===== src/rtl/ripple_count_sampler.sv =====
// ripple_count_sampler
// Samples an asynchronous ripple-counter bus into the clk domain. A value is
// accepted only once the synchronised bus has held the same value for STABLE
// consecutive compares, so a reading taken while the counter bits are still
// settling is never published. Accepted values are published with a one-cycle
// valid pulse. The block also counts how many times the counter has wrapped.
//
// Ports:
//   clk        system clock, rising edge
//   reset      asynchronous active-high reset, clears all state
//   cnt_in     ripple counter bus (asynchronous to clk)
//   sample_req request one stable sample (level, sampled at rising edge)
//   busy       high while a sample is in progress
//   valid      one-cycle pulse, cnt_out/wrap_cnt just updated
//   cnt_out    last accepted counter value
//   wrap       one-cycle pulse with valid when a wrap-around was seen
//   wrap_cnt   wraps seen since reset, modulo 2^EXT
//   err        one-cycle pulse, no stable value within MAX_TRY compares
//
// state   | meaning
// IDLE    | waiting for sample_req
// COMPARE | checking synchronised bus for STABLE consecutive matches

module ripple_count_sampler #(
  parameter int N       = 4,
  parameter int STABLE  = 2,
  parameter int MAX_TRY = 8,
  parameter int EXT     = 8
) (
  input  logic           clk,
  input  logic           reset,
  input  logic [N-1:0]   cnt_in,
  input  logic           sample_req,
  output logic           busy,
  output logic           valid,
  output logic [N-1:0]   cnt_out,
  output logic           wrap,
  output logic [EXT-1:0] wrap_cnt,
  output logic           err
);

  localparam int MW = $clog2(STABLE + 1);
  localparam int TW = $clog2(MAX_TRY + 1);

  typedef enum logic {
    IDLE    = 1'b0,
    COMPARE = 1'b1
  } state_t;

  state_t         state_q, state_d;
  logic [N-1:0]   sync1_q, s2_q;
  logic [N-1:0]   last_q, last_d;
  logic [MW-1:0]  match_q, match_d, match_inc;
  logic [TW-1:0]  tries_q, tries_d, tries_inc;
  logic [N-1:0]   cnt_out_q, cnt_out_d;
  logic [EXT-1:0] wrap_cnt_q, wrap_cnt_d;
  logic           valid_q, valid_d;
  logic           wrap_q, wrap_d;
  logic           err_q, err_d;

  always_comb begin
    state_d    = state_q;
    last_d     = last_q;
    match_d    = match_q;
    tries_d    = tries_q;
    cnt_out_d  = cnt_out_q;
    wrap_cnt_d = wrap_cnt_q;
    valid_d    = 1'b0;
    wrap_d     = 1'b0;
    err_d      = 1'b0;
    match_inc  = match_q + MW'(1);
    tries_inc  = tries_q + TW'(1);

    case (state_q)
      IDLE: begin
        if (sample_req) begin
          state_d = COMPARE;
          last_d  = s2_q;
          match_d = '0;
          tries_d = '0;
        end
      end
      COMPARE: begin
        tries_d = tries_inc;
        if (s2_q == last_q) begin
          match_d = match_inc;
        end else begin
          // Any difference restarts the stability run from the new value.
          last_d  = s2_q;
          match_d = '0;
        end
        // Accept wins over the try limit when both land on the same edge.
        if ((s2_q == last_q) && (match_inc == MW'(STABLE))) begin
          cnt_out_d = last_q;
          valid_d   = 1'b1;
          state_d   = IDLE;
          // A smaller value than the previous accept means the counter rolled over.
          if (last_q < cnt_out_q) begin
            wrap_d     = 1'b1;
            wrap_cnt_d = wrap_cnt_q + EXT'(1);
          end
        end else if (tries_inc == TW'(MAX_TRY)) begin
          err_d   = 1'b1;
          state_d = IDLE;
        end
      end
      default: state_d = IDLE;
    endcase
  end

  always_ff @(posedge clk or posedge reset) begin
    if (reset) begin
      state_q    <= IDLE;
      sync1_q    <= '0;
      s2_q       <= '0;
      last_q     <= '0;
      match_q    <= '0;
      tries_q    <= '0;
      cnt_out_q  <= '0;
      wrap_cnt_q <= '0;
      valid_q    <= 1'b0;
      wrap_q     <= 1'b0;
      err_q      <= 1'b0;
    end else begin
      state_q    <= state_d;
      sync1_q    <= cnt_in;
      s2_q       <= sync1_q;
      last_q     <= last_d;
      match_q    <= match_d;
      tries_q    <= tries_d;
      cnt_out_q  <= cnt_out_d;
      wrap_cnt_q <= wrap_cnt_d;
      valid_q    <= valid_d;
      wrap_q     <= wrap_d;
      err_q      <= err_d;
    end
  end

  assign busy     = (state_q == COMPARE);
  assign valid    = valid_q;
  assign cnt_out  = cnt_out_q;
  assign wrap     = wrap_q;
  assign wrap_cnt = wrap_cnt_q;
  assign err      = err_q;

endmodule


===== config.mk =====
export PLATFORM = ihp-sg13g2
export DESIGN_NAME = ripple_count_sampler
export DESIGN_NICKNAME = d
export VERILOG_FILES = /design/src/rtl/ripple_count_sampler.sv
export SDC_FILE = /design/constraint.sdc
export NUM_CORES = 1
export LEC_CHECK = 0
export BUFFER_PORTS_ARGS = -buffer_cell sg13g2_buf_2
export CAP_MARGIN = 20
export CORE_UTILIZATION = 45
export CTS_CLUSTER_DIAMETER = 60
export DETAILED_ROUTE_END_ITERATION = 8
export GPL_ROUTABILITY_DRIVEN = 1
export PLACE_DENSITY = 0.7
export SLEW_MARGIN = 20
export SYNTH_ARGS = -nofsm -noshare
export SYNTH_HDL_FRONTEND = slang
export SYNTH_SLANG_ARGS = --single-unit

===== constraint.sdc =====
create_clock -name clk -period 1.06 [get_ports clk]
set_input_delay 0 -clock clk [delete_from_list [all_inputs] [get_ports clk]]
set_output_delay 0 -clock clk [all_outputs]
set_load 0.01 [all_outputs]

### Word-level counts from Yosys, hierarchy flattened

Index checks and enable logic that the tools add are counted.
W data, S select, Z words.

| word-level totals | value |
|---|---|
| output and inout port bits | 16 |
| register bits after elaboration | 34 |
| input bits | 7 |

| cells by class | value |
|---|---|
| magnitude comparators | 1 |
| reduce and logical (&&, ||, !) cells | 4 |
| equality and inequality tests | 5 |
| $add $sub $neg | 3 |
| multiplexer cells | 20 |
| bitwise logic cells | 1 |

Operators by type and width:

| cell | count |
|---|---|
| $pmux W4 S2 | 2 |
| $mux W4 | 3 |
| $mux W1 | 11 |
| $add A8 B1 Y8 const B | 1 |
| $add A4 B1 Y4 const B | 1 |
| $eq A4 B4 Y1 | 1 |
| $eq A4 B4 Y1 const B | 1 |
| $lt A4 B4 Y1 | 1 |
| $mux W2 | 2 |
| $ne A2 B2 Y1 const B | 2 |
| $pmux W2 S2 | 1 |
| $reduce_and A2 Y1 | 2 |
| $reduce_and A3 Y1 | 1 |
| $add A2 B1 Y2 const B | 1 |
| $eq A2 B2 Y1 const B | 1 |
| $pmux W1 S2 | 1 |
| $logic_and A1 B1 Y1 | 1 |
| $not A1 Y1 | 1 |

### Logic depth before layout (Yosys ltp)

Gate-level depths: netlist of run 1.

| logic depth | value |
|---|---|
| depth after elaboration | 5 |
| mapped depth | 6 |
| gate-level depth less buffers | 5 |

### Least setup slack after synthesis of run 1

OpenSTA, ideal clock, no wires.

| path | value |
|---|---|
| path kind | reg2reg |
| start | register last_q[3] |
| end | register wrap_cnt_q[6], in the netlist wrap_cnt[6] |
| arrival | 1008 ps |
| stages on the path, launching flop included | 7 |
| path slack | -72 ps |
| required time | 936 ps |
| setup time | 124 ps |
| path through | dfrbpq_1 > xor2_1 > nor4_2 > nand4_1 > buf_4 > nor4_1 > xor2_1 |

| between the ends | value |
|---|---|
| cells in the longest elaborated chain, start to end | 3 |
| elaborated cells between the ends (all ways) | 4 |
| those cells by class | order compare: 1; eq/ne: 1; reduce/logical: 2 |

Ends and longest elaborated chain:

| item | line | source |
|---|---|---|
| start, declared | 52 | `logic [N-1:0] last_q, last_d;` |
| start signal, assigned | 128 | `last_q <= last_d;` |
| parallel branches: the longest is 2 deep, another holds $lt A4 B4 Y1 | n/a |  |
| $reduce_and A3 Y1 (no source line) * | n/a |  |
| end signal, assigned | 132 | `wrap_cnt_q <= wrap_cnt_d;` |
| end, declared | 56 | `logic [EXT-1:0] wrap_cnt_q, wrap_cnt_d;` |

Every way passes the cells marked *.
A chain may end at the register's enable or synchronous reset.

### Worst setup path after layout of run 1

| path | value |
|---|---|
| start | register last_q[3] |
| end | register cnt_out_q[3], in the netlist cnt_out[3] |

| between the ends | value |
|---|---|
| cells in the longest elaborated chain, start to end | 3 |

Ends and longest elaborated chain:

| item | line | source |
|---|---|---|
| $eq A4 B4 Y1 | 93 | `if ((s2_q == last_q) && (match_inc == MW'(STABLE))) begin` |
| $logic_and A1 B1 Y1 | 93 |  |
| $reduce_and A2 Y1 (no source line) | n/a |  |
| end signal, assigned | 131 | `cnt_out_q <= cnt_out_d;` |
| end, declared | 55 | `logic [N-1:0] cnt_out_q, cnt_out_d;` |

Parallel ways exist; a longest one is shown, timed or not.

==> out/metrics.yaml, run 1 <==
run_status:
  outcome: "finished with violations"
  violations: "setup timing"
floorplan:
  die_area_mm2: 0.0120
  initial_util_pct: 47.0
  placementRows: 19
  design.portCount: 23
  floorplan.tapcells: 0
  die_w_um: 110
  core_area_mm2: 0.00534
  chipHeight_um: 110
layout:
  antenna_cells_inserted: 0
  postLayoutCoreUtil_pct: 60.8
  most_frequent_cells_in_the_layout: "30 x dfrbpq_1, 28 x buf_2, 22 x buf_1"
  layout-drive-gt1-share_pct: 31.1
  layout.cells.most_common: "dfrbpq_1"
  design.final.nets: 182
  layout-area-overhead-vs-synth_pct: 29.3
  non_filler_instances: 180
  filler_cell_count: 268
worst_setup_path:
  r2r_slack_ns: -0.14
  critPathLaunchType: "flip-flop"
  endpoint_kind: "flip-flop"
  worstPathArrival_ns: 1.30
  crit_required_ns: 1.16
  cp_max_fo: 5
  reg2reg_depth: 8
  worst-setup-path-type: "reg -> reg"
sta:
  max_fanout_violation_count: 0
  min_period_ns: 1.20
  finClkSkew_ns: 0.00636
  final.period_utilization_pct: 113
  rsz0062_at_grt: "true"
  timing_max_transition_violations_final: 0
  relSlewSlack_pct: 90.9
  tightest_slew_ns: 0.228
  clock.fmax_mhz: 834
  timing.final.ws_setup_ns: -0.140
  timing.final.hold_violations: 0
  setup_viol: 16
  setup-tns-final_ns: -1.13
clocking:
  cts-root-to-sink-buffers: 2
  cts_htree_levels: 3
  cts_tree: "built"
  cts.sink_count: 34
  clkSlewWorstSetupHoldPaths_ns: 0.04
  clock-root-buffer: "buf_4"
  cts_buffers: 9
  worstSkewPairLatency_ns: 0.22
drt:
  route.final.wire_length_um: 3930
  drcViolationCount: 0
  firstDrtPassIters: 4
  ant_nets: 0
  dr.first_iter.drc_count: 53
  via_count: 995
  post_drt_via_cell_ratio: 5.53
  wl_per_cell_um: 21.8
synth:
  synth.ff_latch_count: 34
  share_of_the_yosys_chip_area_belonging_to_registers_pct: 66.3
  synth.lib_cells_used.distinct: 22
  synth.net_count: 118
  syn-instance-count: 111
  syn_warnings: 1
  synthesis.area_mm2: 0.00251
  avgSynthCellArea_um2: 22.6
power_and_ir_drop:
  p_per_area_mw_per_mm2: 1010
  finalPower_mw: 3.28
  total_leakage_power_nw: 151
  peakVddDrop_mv: 7.87
worst_hold_path:
  timing.hold.worst_path_depth: 4
  min_path_type: "in -> reg"
global_routing:
  grt_pass1_wl_um: 6420
  antenna_found_initial: 0
  largest_net_degree_at_the_start_of_global_routing: 9
  grt.overflow.total: 0
  grt_pass1_vias: 1046
  grt_use_total_pct: 4.88
run:
  drv.max_cap_violation_count: 0
placement:
  buffer_ports.inserted: 22
  last_weighted_congestion_value_of_the_routability_driven_placer: 0.468
  detailed_place_hpwl_um: 2690
  placed_cells: 153
## flip-flops by register name, indices dropped and copies added, names as in the netlist
signal	count
last_q	4
cnt_out	4
tries_q	4
valid	1
wrap_cnt	8
wrap	1
err	1
match_q	2
busy	1
s2_q	4
sync1_q	4
## Yosys cell counts
master	instances	area, µm²
nand2_1	6	43.5
mux2_1	6	109
buf_4	1	14.5
a22oi_1	1	10.8
nor4_2	1	21.8
buf_2	1	9.07
nand2b_1	4	36.3
and2_1	1	9.07
a221oi_1	1	14.5
xor2_1	10	145
nand4_1	2	21.8
o21ai_1	6	54.4
mux2_2	2	39.9
xnor2_1	5	72.6
a21o_1	1	12.7
nor2b_1	3	27.2
inv_1	9	49.0
dfrbpq_1	34	1670
nand3_1	5	45.4
nor2_1	3	21.8
nor3_1	5	45.4
nor4_1	4	43.5
## path summary, 6_finish.rpt
path                                       startpoint                      end
min in group asynchronous                       reset  wrap_cnt[5]$_DFFE_PP0P_
worst max-delay path            last_q[3]$_DFFE_PP0P_   cnt_out[3]$_DFFE_PP0P_
worst min-delay path                       sample_req   tries_q[1]$_DFFE_PP0P_
max in group asynchronous                       reset            err$_DFF_PP0_
worst min register to register   sync1_q[0]$_DFF_PP0_        s2_q[0]$_DFF_PP0_
worst max register to register  last_q[3]$_DFFE_PP0P_   cnt_out[3]$_DFFE_PP0P_
## power breakdown
group          switching (mW)  internal [mW]
combinational           0.259          0.263
clock                   0.297          0.338
sequential              0.113           2.01
## per-layer routing
metal / track usage [%] / vias to the layer above / wire, µm
Metal3: 7.16 / 18 / 1570
Metal1: - / 537 / -
Metal4: 0.0400 / 0 / 46
Metal2: 13.1 / 440 / 2310
Metal5: 0 / - / 0
## repair_timing
item | in CTS | in global routing
endpoints found under the hold margin | 4 | 0
endpoints found under the setup margin | 13 | 17
gates resized for setup | 4 | 8
setup buffers | 5 | 4
pin swaps | 8 | 3
hold buffers | 4 | 0
## worst max-delay path: stages (launching register included)
cell and delay [ns]:
dfrbpq_2 0.19, xor2_1 0.12, nor4_2 0.16, buf_1 0.10, buf_2 0.08, nand2_2 0.07
nor2b_2 0.09, buf_8 0.10, mux2_2 0.17
## logic make-up after synthesis
kind of cell    after synthesis  share of synthesized area, %
buf+inv                      11                          2.89
mux                           8                          5.92
xor+xnor                     15                          8.66
compound gates                9                          3.68
flops                        34                          66.3
simple gates                 34                          12.6
## cell type report
| class | instances | area [µm²] | area share [%] |
|---|---|---|---|
| clock buffer | 10 | 138 | 4.24 |
| clock inverter | 6 | 32.7 | 1.01 |
| inverter | 9 | 49.0 | 1.51 |
| multi-input combinational | 66 | 847 | 26.1 |
| sequential | 34 | 1670 | 51.5 |
| timing repair buffer | 55 | 510 | 15.7 |
## metrics by stage
step | cell area, µm² | hold WS, ns | setup WS, ns
after CTS | 3200 | 0.0120 | -0.0801
after floorplan | 2560 | 0.0322 | -0.0103
final | 3250 | 0.0201 | -0.140
after global routing | 3250 | 0.0161 | -0.205
after detailed placement | 2910 | 0.0910 | -0.0801
after global placement | 2910 | 0.0911 | -0.0490
(Power assumes the default switching activity.)
==> inputs of run 2 (changes only) <==
--- a/config.mk
+++ b/config.mk
@@ -7,6 +7,7 @@
 export LEC_CHECK = 0
 export BUFFER_PORTS_ARGS = -buffer_cell sg13g2_buf_2
 export CAP_MARGIN = 20
+export CORE_MARGIN = 25
 export CORE_UTILIZATION = 45
 export CTS_CLUSTER_DIAMETER = 60
 export DETAILED_ROUTE_END_ITERATION = 8
==> out/metrics.yaml, run 2 (synthesis results as in run 1) <==
power_and_ir_drop:
  p_per_area_mw_per_mm2: 1010
  p_sw_share_pct: 20.4
  p_int_mw: 2.59
  switching_power_mw: 0.667
  peakVddDrop_mv: 6.60
  total_leakage_power_nw: 152
  p_seq_share_pct: 64.8
  power.share.combinational_pct: 15.7
  share_clk_of_total_power_pct: 19.5
placement:
  postPlaceCellArea_mm2: 0.00291
  post-place-ws_ns: -0.110
  detailed_place_hpwl_um: 3020
  last_weighted_congestion_value_of_the_routability_driven_placer: 0.494
  buffer_ports.inserted: 22
  placed_cells: 153
global_routing:
  grt_use_metal3_pct: 5.67
  grt_pass1_vias: 1031
  largest_net_degree_at_the_start_of_global_routing: 9
  grt_use_total_pct: 3.87
  busiest_layer: "Metal2"
  grt.overflow.total: 0
  antenna_found_initial: 0
  use_metal4_pct: 0
  globalRoutemetal2Util_pct: 10.3
  grt_pass1_wl_um: 6520
layout:
  layout.cells.most_common: "dfrbpq_1"
  antenna_cells_inserted: 0
  layout-drive-gt1-share_pct: 28.7
  filler_cell_count: 266
  stdcell_area_mm2: 0.00321
  most_frequent_cells_in_the_layout: "30 x dfrbpq_1, 25 x buf_2, 24 x buf_1"
  postLayoutCoreUtil_pct: 60.5
  layout-area-overhead-vs-synth_pct: 27.9
  non_filler_instances: 178
  design.final.nets: 180
  largest_reg_flops: 8
clocking:
  clock-root-buffer: "buf_4"
  cts_tree: "built"
  clkSlewWorstSetupHoldPaths_ns: 0.04
  cts_htree_levels: 3
  cts-root-to-sink-buffers: 2
  worstSkewPairLatency_ns: 0.21
  cts_buffers: 9
  cts.sink_count: 34
worst_setup_path:
  worst-setup-path-type: "reg -> reg"
  critPathLaunchType: "flip-flop"
  r2r_slack_ns: -0.12
  worstPathArrival_ns: 1.27
  cp_max_fo: 5
  crit_required_ns: 1.16
  endpoint_kind: "flip-flop"
sta:
  relSlewSlack_pct: 90.0
  rsz0062_at_grt: "true"
  max_fanout_violation_count: 0
  timing.final.hold_violations: 0
  tightest_slew_ns: 0.252
  final.period_utilization_pct: 111
  setup_viol: 14
  timing_max_transition_violations_final: 0
  setup-tns-final_ns: -1.09
  clock.fmax_mhz: 850
  min_period_ns: 1.18
  timing.final.ws_setup_ns: -0.116
  finClkSkew_ns: 0.00431
drt:
  dr.first_iter.drc_count: 45
  via_count: 986
  post_drt_via_cell_ratio: 5.54
  wl_per_cell_um: 22.8
  firstDrtPassIters: 4
  drcViolationCount: 0
  route.final.wire_length_um: 4060
  ant_nets: 0
run_status:
  violations: "setup timing"
  outcome: "finished with violations"
floorplan:
  die_area_mm2: 0.0156
  initial_util_pct: 47.3
  die_w_um: 125
  design.portCount: 23
  placementRows: 19
  floorplan.tapcells: 0
  chipHeight_um: 125
  core_area_mm2: 0.00531
worst_hold_path:
  min_path_type: "in -> reg"
run:
  drv.max_cap_violation_count: 0
## run 2: cell types whose count changed in the layout (fill, tap and decap cells not counted), sizes merged
| cell | before | now |
|---|---|---|
| buf | 61 | 59 |
## run 2: worst paths after layout
| check | from | to | depth (start not counted) |
|---|---|---|---|
| setup / recovery | s2_q[1]$_DFF_PP0_ | cnt_out[3]$_DFFE_PP0P_ | 7 |
| hold / removal | sample_req | tries_q[0]$_DFFE_PP0P_ | 4 |
| setup reg to reg | s2_q[1]$_DFF_PP0_ | cnt_out[3]$_DFFE_PP0P_ | 7 |
| hold reg to reg | sync1_q[3]$_DFF_PP0_ | s2_q[3]$_DFF_PP0_ | 0 |
| max in group asynchronous | reset | wrap_cnt[6]$_DFFE_PP0P_ | 3 |
| min in group asynchronous | reset | wrap$_DFF_PP0_ | 2 |
## run 2: critical path, stage by stage (launching register included)
cell	delay (ns)
dfrbpq_2	0.19
xor2_1	0.11
nor4_2	0.17
buf_2	0.12
nand2_1	0.07
nor2b_1	0.09
buf_2	0.13
mux2_2	0.18
## run 2: final cells by class
cell class | count | area (µm²) | share of cell area [%]
sequential | 34 | 1670 | 52.1
timing repair buffer | 53 | 474 | 14.7
clock buffer | 10 | 138 | 4.29
clock inverter | 6 | 32.7 | 1.02
inverter | 9 | 49.0 | 1.52
multi-input combinational | 66 | 847 | 26.4
## run 2: timing repair
item,in CTS,in global routing
pin swaps,4,3
endpoints found under the setup margin,14,16
hold buffers,4,0
gates resized for setup,3,4
setup buffers,3,3
endpoints found under the hold margin,4,0
## run 2: power by group through the flow
| stage | logic [mW] | clock network [mW] | registers, mW |
|---|---|---|---|
| after floorplan | 0.295 | 0 | 2.13 |
| after global placement | 0.459 | 0 | 2.12 |
| after detailed placement | 0.490 | 0 | 2.13 |
| after CTS | 0.512 | 0.653 | 2.11 |
| after global routing | 0.575 | 0.707 | 2.13 |
| final | 0.512 | 0.635 | 2.11 |
## run 2: routing by layer
layer / wire, µm / share of wire, % / up-vias
Metal1: - / - / 535
Metal2: 2360 / 58 / 445
Metal3: 1670 / 41 / 6
Metal4: 25 / 0.62 / 0
Metal5: 0 / 0 / -
## run 2: per-stage QoR
step / power (mW) / hold WS, ns
2_1_floorplan: 2.43 / 0.0322
3_3_place_gp: 2.58 / 0.0916
3_5_place_dp: 2.62 / 0.0912
4_1_cts: 3.28 / 0.00320
5_1_grt: 3.42 / 0.0276
6_report: 3.26 / 0.0226
==> inputs of run 3 (changes only) <==
--- a/config.mk
+++ b/config.mk
@@ -12,7 +12,7 @@
 export CTS_CLUSTER_DIAMETER = 60
 export DETAILED_ROUTE_END_ITERATION = 8
 export GPL_ROUTABILITY_DRIVEN = 1
-export PLACE_DENSITY = 0.7
+export PLACE_DENSITY = 0.78
 export SLEW_MARGIN = 20
 export SYNTH_ARGS = -nofsm -noshare
 export SYNTH_HDL_FRONTEND = slang
==> out/metrics.yaml, run 3 (synthesis results as in run 1) <==
drt:
  wl_per_cell_um: 23.5
  route.metal3.wl_um: 1610
  post_drt_via_cell_ratio: 5.48
  dr.first_iter.drc_count: 36
  drcViolationCount: 0
  drt-metal2-wl_um: 2510
  route.final.wire_length_um: 4210
  wl_metal4_um: 87
  ant_nets: 0
  via_count: 981
  firstDrtPassIters: 4
sta:
  timing_max_transition_violations_final: 0
  tightest_slew_ns: 0.249
  setup-tns-final_ns: -1.09
  clock.fmax_mhz: 850
  rsz0062_at_grt: "true"
  relSlewSlack_pct: 90.1
  max_fanout_violation_count: 0
  min_period_ns: 1.18
  final.period_utilization_pct: 111
  setup_viol: 16
  finClkSkew_ns: 0.00519
  final.hold.worst_slack_ns: 0.0267
  timing.final.hold_violations: 0
  timing.final.ws_setup_ns: -0.116
clocking:
  worstSkewPairLatency_ns: 0.22
  cts-root-to-sink-buffers: 2
  clkSlewWorstSetupHoldPaths_ns: 0.04
  cts_tree: "built"
  clock-root-buffer: "buf_4"
  cts_buffers: 9
  cts.sink_count: 34
  cts_htree_levels: 3
power_and_ir_drop:
  total_leakage_power_nw: 149
  peakVddDrop_mv: 4.02
  p_per_area_mw_per_mm2: 1000
floorplan:
  design.portCount: 23
  floorplan.tapcells: 0
  die_w_um: 125
  die_area_mm2: 0.0156
  chipHeight_um: 125
  placementRows: 19
  core_area_mm2: 0.00531
  initial_util_pct: 47.3
run:
  drv.max_cap_violation_count: 0
worst_setup_path:
  cp_max_fo: 8
  endpoint_kind: "flip-flop"
  critPathLaunchType: "flip-flop"
  worstPathArrival_ns: 1.26
  worst-setup-path-type: "reg -> reg"
  crit_required_ns: 1.14
global_routing:
  grt_pass1_vias: 1001
  grt_use_total_pct: 3.84
  grt.overflow.total: 0
  largest_net_degree_at_the_start_of_global_routing: 9
  antenna_found_initial: 0
  grt_pass1_wl_um: 6430
layout:
  antenna_cells_inserted: 0
  most_frequent_cells_in_the_layout: "30 x dfrbpq_1, 28 x buf_2, 20 x buf_1"
  postLayoutCoreUtil_pct: 61.7
  layout.cells.most_common: "dfrbpq_1"
  largest_reg_flops: 8
  layout-drive-gt1-share_pct: 33.0
  layout-area-overhead-vs-synth_pct: 30.3
  design.final.nets: 181
placement:
  detailed_place_hpwl_um: 3050
  buffer_ports.inserted: 22
  last_weighted_congestion_value_of_the_routability_driven_placer: 0.494
run_status:
  outcome: "finished with violations"
  violations: "setup timing"
worst_hold_path:
  min_path_type: "in -> reg"
run 3: worst paths after layout:
kind / start / slack, ns / endpoint / depth (start not counted)
max reg2reg: last_q[3]$_DFFE_PP0P_ / -0.12 / wrap_cnt[3]$_DFFE_PP0P_ / 6
max: last_q[3]$_DFFE_PP0P_ / -0.12 / wrap_cnt[3]$_DFFE_PP0P_ / 6
min in group asynchronous: reset / 0.11 / wrap$_DFF_PP0_ / 2
min reg2reg: sync1_q[3]$_DFF_PP0_ / 0.20 / s2_q[3]$_DFF_PP0_ / 0
min: sample_req / 0.03 / tries_q[1]$_DFFE_PP0P_ / 4
max in group asynchronous: reset / 0.64 / cnt_out[3]$_DFFE_PP0P_ / 3
run 3: cell type report:
cell class	count	area [µm²]
fillers	261	2040
flip-flops and latches	34	1670
multi-input cells	66	862
repair buffers	54	519
clock buffers	10	138
inverters	9	49.0
clock inverters	6	32.7
run 3: where the power goes:
group	internal [mW]	switching, mW
registers	2.01	0.118
clock network	0.338	0.298
logic	0.265	0.257
total	2.61	0.673
run 3: through the flow:
| stage | setup slack, ns | cells | cell area [µm²] | power, mW |
|---|---|---|---|---|
| 4_1_cts | -0.0835 | 174 | 3190 | 3.28 |
| 5_1_grt | -0.232 | 179 | 3270 | 3.44 |
| 3_3_place_gp | -0.0401 | 153 | 2910 | 2.58 |
| 6_report | -0.116 | 179 | 3270 | 3.28 |
| 2_1_floorplan | -0.0103 | 111 | 2560 | 2.43 |
| 3_5_place_dp | -0.0934 | 153 | 2910 | 2.62 |
run 3: layer usage:
metal	vias up	track usage, %	share of wire [%]
Metal1	533	-	-
Metal2	428	11.2	60
Metal3	20	4.92	38
Metal4	0	0	2.1
Metal5	-	0	0
run 3: critical path, cell delays in order (launching register included):
cell,delay [ns]
dfrbpq_2,0.19
xor2_1,0.11
nor4_2,0.17
nand4_1,0.15
buf_4,0.15
nor4_2,0.12
xor2_1,0.15
run 3: timing repair:
item	CTS	global route
gates cloned	0	0
hold endpoints to repair	4	0
endpoints found under the setup margin	14	16
setup buffers	2	5
pin swaps	12	5
hold buffers	4	0
resized for setup	7	9
